$ cat config.mk
export PLATFORM = ihp-sg13g2
export DESIGN_NAME = led_pattern_ctrl
export DESIGN_NICKNAME = d
export VERILOG_FILES = /design/src/rtl/led_ctrl_pkg.sv /design/src/rtl/led_tick_gen.sv /design/src/rtl/led_pattern_ctrl.sv
export SDC_FILE = /design/constraint.sdc
export NUM_CORES = 1
export LEC_CHECK = 0
export BUFFER_PORTS_ARGS = -buffer_cell sg13g2_buf_1
export CAP_MARGIN = 10
export CORE_MARGIN = 20
export CORE_UTILIZATION = 45
export DETAILED_ROUTE_END_ITERATION = 8
export GPL_TIMING_DRIVEN = 0
export HOLD_SLACK_MARGIN = 0.05
export SETUP_SLACK_MARGIN = 0.05
export SKIP_CTS_REPAIR_TIMING = 1
export SLEW_MARGIN = 20
export SYNTH_ARGS = -nofsm -noshare
export SYNTH_HDL_FRONTEND = slang
export SYNTH_SLANG_ARGS = --single-unit
$ cat constraint.sdc
create_clock -name clk -period 1.3 [get_ports clk]
set_input_delay 0.065 -clock clk [delete_from_list [all_inputs] [get_ports clk]]
set_output_delay 0.065 -clock clk [all_outputs]
set_load 0.05 [all_outputs]
$ cat src/rtl/led_ctrl_pkg.sv
// rtl/led_ctrl_pkg.sv - shared mode enum and default sizing for the LED pattern controller
package led_ctrl_pkg;

    // Active display pattern; encoding matches the mode_sel input
    typedef enum logic [1:0] {
        BOUNCE = 2'd0,
        FILL   = 2'd1,
        BLINK  = 2'd2,
        OFF    = 2'd3
    } led_mode_e;

    localparam int DEF_N_LEDS   = 10;
    localparam int DEF_TICK_DIV = 2097152;

endpackage

$ cat src/rtl/led_tick_gen.sv
// rtl/led_tick_gen.sv - step prescaler counting 0..TICK_DIV-1 with clear and hold
module led_tick_gen
    import led_ctrl_pkg::*;
#(
    parameter int TICK_DIV = DEF_TICK_DIV
) (
    input  logic clk,
    input  logic rst,
    input  logic clr,
    input  logic hold,
    output logic step
);

    localparam int CW = (TICK_DIV > 2) ? $clog2(TICK_DIV) : 1;
    localparam logic [CW-1:0] LAST = CW'(TICK_DIV - 1);

    logic [CW-1:0] cnt_q;
    logic [CW-1:0] cnt_d;

    // Clear beats hold; step fires only on the edge that leaves LAST
    always_comb begin
        cnt_d = cnt_q;
        step  = 1'b0;
        if (clr) begin
            cnt_d = '0;
        end else if (!hold) begin
            if (cnt_q == LAST) begin
                cnt_d = '0;
                step  = 1'b1;
            end else begin
                cnt_d = cnt_q + 1'b1;
            end
        end
    end

    // Prescaler count register
    always_ff @(posedge clk or posedge rst) begin
        if (rst) begin
            cnt_q <= '0;
        end else begin
            cnt_q <= cnt_d;
        end
    end

endmodule

$ cat src/rtl/led_pattern_ctrl.sv
// rtl/led_pattern_ctrl.sv - LED pattern sequencer with mode handshake; optional PWM dimming via LED_PATTERN_CTRL_PWM_EN
module led_pattern_ctrl
    import led_ctrl_pkg::*;
#(
    parameter int N_LEDS   = DEF_N_LEDS,
    parameter int TICK_DIV = DEF_TICK_DIV
) (
    input  logic              clk,
    input  logic              rst,
    input  logic              mode_req,
    input  logic [1:0]        mode_sel,
    input  logic              pause,
`ifdef LED_PATTERN_CTRL_PWM_EN
    input  logic [3:0]        duty,
`endif
    output logic              mode_ack,
    output logic [1:0]        mode,
    output logic              tick,
    output logic [N_LEDS-1:0] led
);

    localparam int PW = (N_LEDS > 2) ? $clog2(N_LEDS) : 1;
    localparam logic [PW-1:0]     LAST_POS = PW'(N_LEDS - 1);
    localparam logic [N_LEDS-1:0] ONE      = N_LEDS'(1);

    logic step;

    led_mode_e         mode_q, mode_d;
    logic [N_LEDS-1:0] pat_q, pat_d;
    logic [PW-1:0]     pos_q, pos_d, pos_nx;
    logic              dir_up_q, dir_up_d;
    logic              tick_q, tick_d;
    logic              ack_q, ack_d;

    // A request clears the prescaler so the new pattern gets a full step period
    led_tick_gen #(
        .TICK_DIV (TICK_DIV)
    ) u_tick_gen (
        .clk  (clk),
        .rst  (rst),
        .clr  (mode_req),
        .hold (pause),
        .step (step)
    );

    // Next-state: a request wins over a coincident step; otherwise advance on step
    always_comb begin
        mode_d   = mode_q;
        pat_d    = pat_q;
        pos_d    = pos_q;
        dir_up_d = dir_up_q;
        tick_d   = 1'b0;
        ack_d    = 1'b0;
        pos_nx   = dir_up_q ? (pos_q + 1'b1) : (pos_q - 1'b1);
        if (mode_req) begin
            mode_d   = led_mode_e'(mode_sel);
            ack_d    = 1'b1;
            pos_d    = '0;
            dir_up_d = 1'b1;
            case (led_mode_e'(mode_sel))
                BOUNCE:  pat_d = ONE;
                BLINK:   pat_d = '1;
                default: pat_d = '0;
            endcase
        end else if (step) begin
            tick_d = 1'b1;
            case (mode_q)
                BOUNCE: begin
                    // Reverse on the very step that lands on an end
                    pos_d = pos_nx;
                    if (pos_nx == LAST_POS) begin
                        dir_up_d = 1'b0;
                    end else if (pos_nx == '0) begin
                        dir_up_d = 1'b1;
                    end
                    pat_d = ONE << pos_nx;
                end
                FILL:    pat_d = (&pat_q) ? '0 : {pat_q[N_LEDS-2:0], 1'b1};
                BLINK:   pat_d = ~pat_q;
                default: pat_d = '0;
            endcase
        end
    end

    // Pattern, mode and handshake registers
    always_ff @(posedge clk or posedge rst) begin
        if (rst) begin
            mode_q   <= BOUNCE;
            pat_q    <= ONE;
            pos_q    <= '0;
            dir_up_q <= 1'b1;
            tick_q   <= 1'b0;
            ack_q    <= 1'b0;
        end else begin
            mode_q   <= mode_d;
            pat_q    <= pat_d;
            pos_q    <= pos_d;
            dir_up_q <= dir_up_d;
            tick_q   <= tick_d;
            ack_q    <= ack_d;
        end
    end

`ifdef LED_PATTERN_CTRL_PWM_EN
    logic [3:0]        pwm_q;
    logic [N_LEDS-1:0] led_q;

    // Free-running PWM phase; led is gated by the phase at the edge it is loaded
    always_ff @(posedge clk or posedge rst) begin
        if (rst) begin
            pwm_q <= '0;
            led_q <= ONE;
        end else begin
            pwm_q <= pwm_q + 1'b1;
            led_q <= pat_d & {N_LEDS{pwm_q < duty}};
        end
    end

    assign led = led_q;
`else
    assign led = pat_q;
`endif

    assign mode     = mode_q;
    assign tick     = tick_q;
    assign mode_ack = ack_q;

endmodule

==> results of run 1 <==
## metal layers
metal / track usage / part of all wire / vias to the layer above
Metal1: - / - / 1045
Metal2: 0.140 / 0.52 / 900
Metal3: 0.0972 / 0.46 / 28
Metal4: 0 / 0.020 / 0
Metal5: 0 / 0 / -
## layout by cell type, fill, tap and decap left out
cell,n
nand3_1,8
dfrbpq_2,4
buf_1,55
a21oi_2,3
or4_1,1
nor3_1,10
or3_1,4
nand2_1,15
a221oi_1,3
or2_1,3
xnor2_1,6
dfrbpq_1,36
buf_4,9
a21oi_1,3
buf_8,4
dlygate4sd3_1,2
a21o_1,1
mux2_1,2
and3_1,4
inv_1,12
nor4_2,6
and2_1,5
xor2_1,16
nor3_2,5
nand2b_1,5
buf_2,3
nor2_1,37
nor4_1,1
o21ai_1,28
nand4_1,13
nor2b_1,7
nand3b_1,2
a22oi_1,3
buf_16,2
## critical path: stages (launching register included)
cell,delay [ns]
dfrbpq_2,0.20
nand4_1,0.17
nor4_2,0.24
buf_2,0.15
buf_1,0.09
nand3_1,0.12
buf_1,0.11
xor2_1,0.09
nor2_1,0.06
## layout make-up
class,instances,area (µm²)
Fill cell,474,3770
Clock buffer,9,131
Sequential cell,40,1970
Timing Repair Buffer,52,490
Inverter,12,65.3
Buffer,14,154
Multi-Input combinational cell,191,2000
## kinds of logic after synthesis
group | after synthesis | synth area share
AOI/OAI and AO/OA | 41 | 0.0980
xor gates and xnor gates | 22 | 0.0788
buffers and inverters | 26 | 0.0443
DFF | 40 | 0.484
muxes | 2 | 0.00896
and+or+nand+nor | 126 | 0.286
## per-stage QoR
step	utilization	cells	power (mW)
floorplan	-	257	1.87
finish	0.560	318	2.45
CTS	0.521	305	2.45
global route	0.560	318	2.52
global placement	0.488	276	1.92
detailed placement	0.505	296	1.94
## power by group through the flow
| stage | Sequential (mW) | Clock, mW | Combinational, mW |
|---|---|---|---|
| 5_1_grt | 1.73 | 0.579 | 0.217 |
| 2_1_floorplan | 1.79 | 0 | 0.0846 |
| 6_report | 1.73 | 0.520 | 0.199 |
| 4_1_cts | 1.72 | 0.533 | 0.192 |
| 3_3_place_gp | 1.75 | 0 | 0.175 |
| 3_5_place_dp | 1.74 | 0 | 0.191 |
## worst paths after layout
path,start,endpoint,slack [ns],depth (start not counted)
max in group asynchronous,rst,u_tick_gen.cnt_q[14],0.76,4
min reg2reg,u_tick_gen.cnt_q[0],u_tick_gen.cnt_q[0],0.31,2
max reg2reg,u_tick_gen.cnt_q[4],u_tick_gen.cnt_q[15],-0.05,8
min in group asynchronous,rst,led[5],0.26,3
min,mode_sel[1],mode[1],0.07,2
max,u_tick_gen.cnt_q[4],u_tick_gen.cnt_q[15],-0.05,8
## sequential cells by signal, summed over array words and instances (netlist names)
name	cells
tick	1
mode	2
led	10
u_tick_gen.cnt_q	21
pos_q	4
mode_ack	1
dir_up_q	1
==> results.toml, run 1 <==
[synthesis]
ys.flop_type = "dfrbpq_1"
syn_area_um2 = 4050
synth_cell_type_count = 28
synth_seq_cells = 40
yosysSeqAreaShare = 0.484
synth_fp_nets = 263
syn_avg_cell_area_um2 = 15.8
synth_area_leaders = "dfrbpq_1, nor2_1, o21ai_1, xor2_1, nand4_1"
syn_inst = 257
synth_most_common_cell = "dfrbpq_1"
yosysWarnings = 1
synth.top_cell.area_share = 0.484
synth_common_cells = "dfrbpq_1, nor2_1, o21ai_1"
yosys.area.top_type = "dfrbpq_1"

[detailed_routing]
drc = 0
first_iter_violations = 71
route.metal4.wl_um = 153
routedWlPerCell_um = 23.7
drtPass1Iterations = 4
wl_metal2_um = 3940
via_per_inst = 6.20
dr_wl_metal3_um = 3430
ant_nets = 0
vias = 1973
drt-total-wl_um = 7530

[critical_path]
cp_max_fo = 3
worstSetupPathType = "flip-flop to flip-flop"
start_kind = "flip-flop"
cp_data_arrival_time_ns = 1.45
cp.required_ns = 1.40
worstSetupEndpointType = "flip-flop"

[cts]
path_clk_slew_ns = 0.05
cts_sinks = 40
cts_tree = "done"
cts_max_level = 3
numCtsBuffers = 9
insertion_delay_ns = 0.22
cts_root_buf = "buf_4"
cts_buffer_depth = 2

[global_routing]
gr-total-overflow = 0
track_usage = 0.0581
grt_max_degree = 9
grt_first_pass_wirelength_um = 11800
antenna_found_initial = 0
grt_pass1_vias = 1950

[floorplanning]
rows = 24
die_h_um = 135
dieArea_um2 = 18200
ios = 20
core_area_um2 = 8580
die_w_um = 135
nWellTaps = 0
initial_core_util = 0.472

[hold_path]
hp-class = "input pin to flip-flop"

[power]
power.share.combinational = 0.081
internal-power_mw = 2.01
powerDensity_nw_per_um2 = 509
clkPwrFrac = 0.213
vdd_ir_drop_max_uv = 4450
p_leak_nw = 258
switchingPower_mw = 0.437
netSwitchingFraction = 0.179
seq_power_share = 0.706

[sta]
holdWs_ns = 0.0718
setup_viol_count_final = 10
max_slew_margin = 0.866
setup_slack_ns = -0.0529
rsz0062_at_grt = "true"
worst_slew_pin_slew_ns = 0.337
hold_viol = 0
min_period_ns = 1.35
fanout_violations = 0
fin_tns_setup_ns = -0.289
fin_skew_ns = 0.00733
finalMaxSlewViolations = 0
fmax_mhz = 739
period_share = 1.04

[placed_design]
place_area_um2 = 4330
dp_hpwl_um = 5490
place_ws_ns = -0.258
gp_congestion = 0.456
port_buffers = 19

[final_layout]
layout-drive-gt1-share = 0.113
finalNetCount = 326
finalInstanceArea_um2 = 4800
area_delta_synth_final_pct = 18.6
antenna_cells = 0

[status]
violations = "negative setup slack"
outcome = "finished, violations left"

[flow_run]
max_cap_viol_count = 0
Power figures use the tool's default switching activity.
==> run 2: changes to the inputs <==
Settings changed: ABC_CLOCK_PERIOD_IN_PS set to 1300, SKIP_LAST_GASP set to 1.
==> run 2 against run 1 <==
The run still ends with negative setup slack unresolved; sequential share of layout area stayed put; non-clock buffer count stayed put; die area stayed put; global-route usage stayed put; total power hardly changed; setup slack hardly changed; core utilization stayed put; highest routed layer unchanged.
==> results.toml, run 2 (synthesized netlist as in run 1, its figures left out) <==
[cts]
cts_max_level = 3
numCtsBuffers = 9
cts_tree = "done"
cts_root_buf = "buf_4"
path_clk_slew_ns = 0.05
cts_buffer_depth = 2
insertion_delay_ns = 0.22
cts_sinks = 40

[status]
violations = "negative setup slack"
outcome = "finished, violations left"

[critical_path]
critPathMaxStageDelay_ns = 0.24
cp_slowest_cell = "nor4_2"
cp_max_fo = 3
worstSetupPathType = "flip-flop to flip-flop"
start_kind = "flip-flop"
crit_family = "simple AND/OR/NAND/NOR gates"
cp.required_ns = 1.40
cp_data_arrival_time_ns = 1.45
path_common_cell = "buf_1"
crit_chain = "nand4_1, nor4_2, buf_2, buf_1, nand3_1, buf_1, xor2_1, nor2_1"
path_buf_inv = 3
worstSetupEndpointType = "flip-flop"

[global_routing]
track_usage = 0.0581
grt_pass1_vias = 1950
gr-total-overflow = 0
grt_max_degree = 9
antenna_found_initial = 0
grt_first_pass_wirelength_um = 11800

[flow_run]
max_cap_viol_count = 0

[floorplanning]
dieArea_um2 = 18200
die_w_um = 135
rows = 24
ios = 20
die_h_um = 135
core_area_um2 = 8580
initial_core_util = 0.472
nWellTaps = 0

[detailed_routing]
drt-total-wl_um = 7520
vias = 1996
ant_nets = 0
routedWlPerCell_um = 23.6
dr_wl_metal3_um = 3440
route.metal4.wl_um = 155
via_per_inst = 6.28
drtPass1Iterations = 4
first_iter_violations = 67
highest_layer = "Metal4"
drc = 0
wl_metal2_um = 3920

[sta]
setup_viol_count_final = 10
rsz0062_at_grt = "true"
hold_viol = 0
min_period_ns = 1.35
max_slew_margin = 0.864
period_share = 1.04
worst_slew_pin_slew_ns = 0.341
finalMaxSlewViolations = 0
fin_skew_ns = 0.00701
setup_slack_ns = -0.0526
fanout_violations = 0
fmax_mhz = 739

[placed_design]
gp_congestion = 0.456
port_buffers = 19
dp_hpwl_um = 5490

[power]
p_leak_nw = 258
vdd_ir_drop_max_uv = 4450
total_power_mw = 2.44
powerDensity_nw_per_um2 = 509

[final_layout]
post-route-util = 0.560
final_common_cell = "buf_1"
largest_register_ffs = 21
antenna_cells = 0
layout-drive-gt1-share = 0.113
area_delta_synth_final_pct = 18.6
layout_common_cells = "buf_1, nor2_1, dfrbpq_1"
finalNetCount = 326
largest_register = "u_tick_gen.cnt_q"

[hold_path]
hp-class = "input pin to flip-flop"
## run 2: cell counts in the layout (fill, tap and decap cells not counted)
Identical to the previous run, type by type.
## run 2: path summary, 6_finish.rpt
check                           cells after the start  slack [ns]              endpoint                 from
worst min register to register                      2        0.31   u_tick_gen.cnt_q[0]  u_tick_gen.cnt_q[0]
min in group asynchronous                           3        0.25                led[9]                  rst
worst min-delay path                                2        0.07               mode[1]          mode_sel[1]
worst max register to register                      8       -0.05  u_tick_gen.cnt_q[15]  u_tick_gen.cnt_q[4]
worst max-delay path                                8       -0.05  u_tick_gen.cnt_q[15]  u_tick_gen.cnt_q[4]
max in group asynchronous                           4        0.76  u_tick_gen.cnt_q[14]                  rst
## run 2: where the power goes
| part | switching, mW | total, mW | internal [mW] |
|---|---|---|---|
| clock | 0.266 | 0.519 | 0.254 |
| combinational | 0.143 | 0.199 | 0.0557 |
| sequential | 0.0277 | 1.73 | 1.70 |
## run 2: metal layers
metal | vias up | global-route usage
Metal1 | 1045 | -
Metal2 | 913 | 0.140
Metal4 | 0 | 0
Metal3 | 38 | 0.0972
Metal5 | - | 0
## run 2: stage by stage
step                      TNS, ns  cells  worst slack, ns  instance area [µm²]  hold WS, ns
after CTS                   -3.83    305           -0.278                 4470      -0.0693
after global placement      -2.50    276           -0.141                 4190        0.162
after detailed placement    -3.20    296           -0.258                 4330        0.164
after global routing        -2.83    318           -0.173                 4800       0.0621
after floorplan                 0    257           0.0736                 4050       0.0972
final                      -0.314    318          -0.0526                 4800       0.0717
## run 2: final cells by class
| class | instances | area [µm²] |
|---|---|---|
| timing repair buffer | 52 | 490 |
| inverter | 12 | 65.3 |
| buffer | 14 | 154 |
| clock buffer | 9 | 131 |
| multi-input combinational | 191 | 2000 |
| fill | 474 | 3770 |
| sequential | 40 | 1970 |
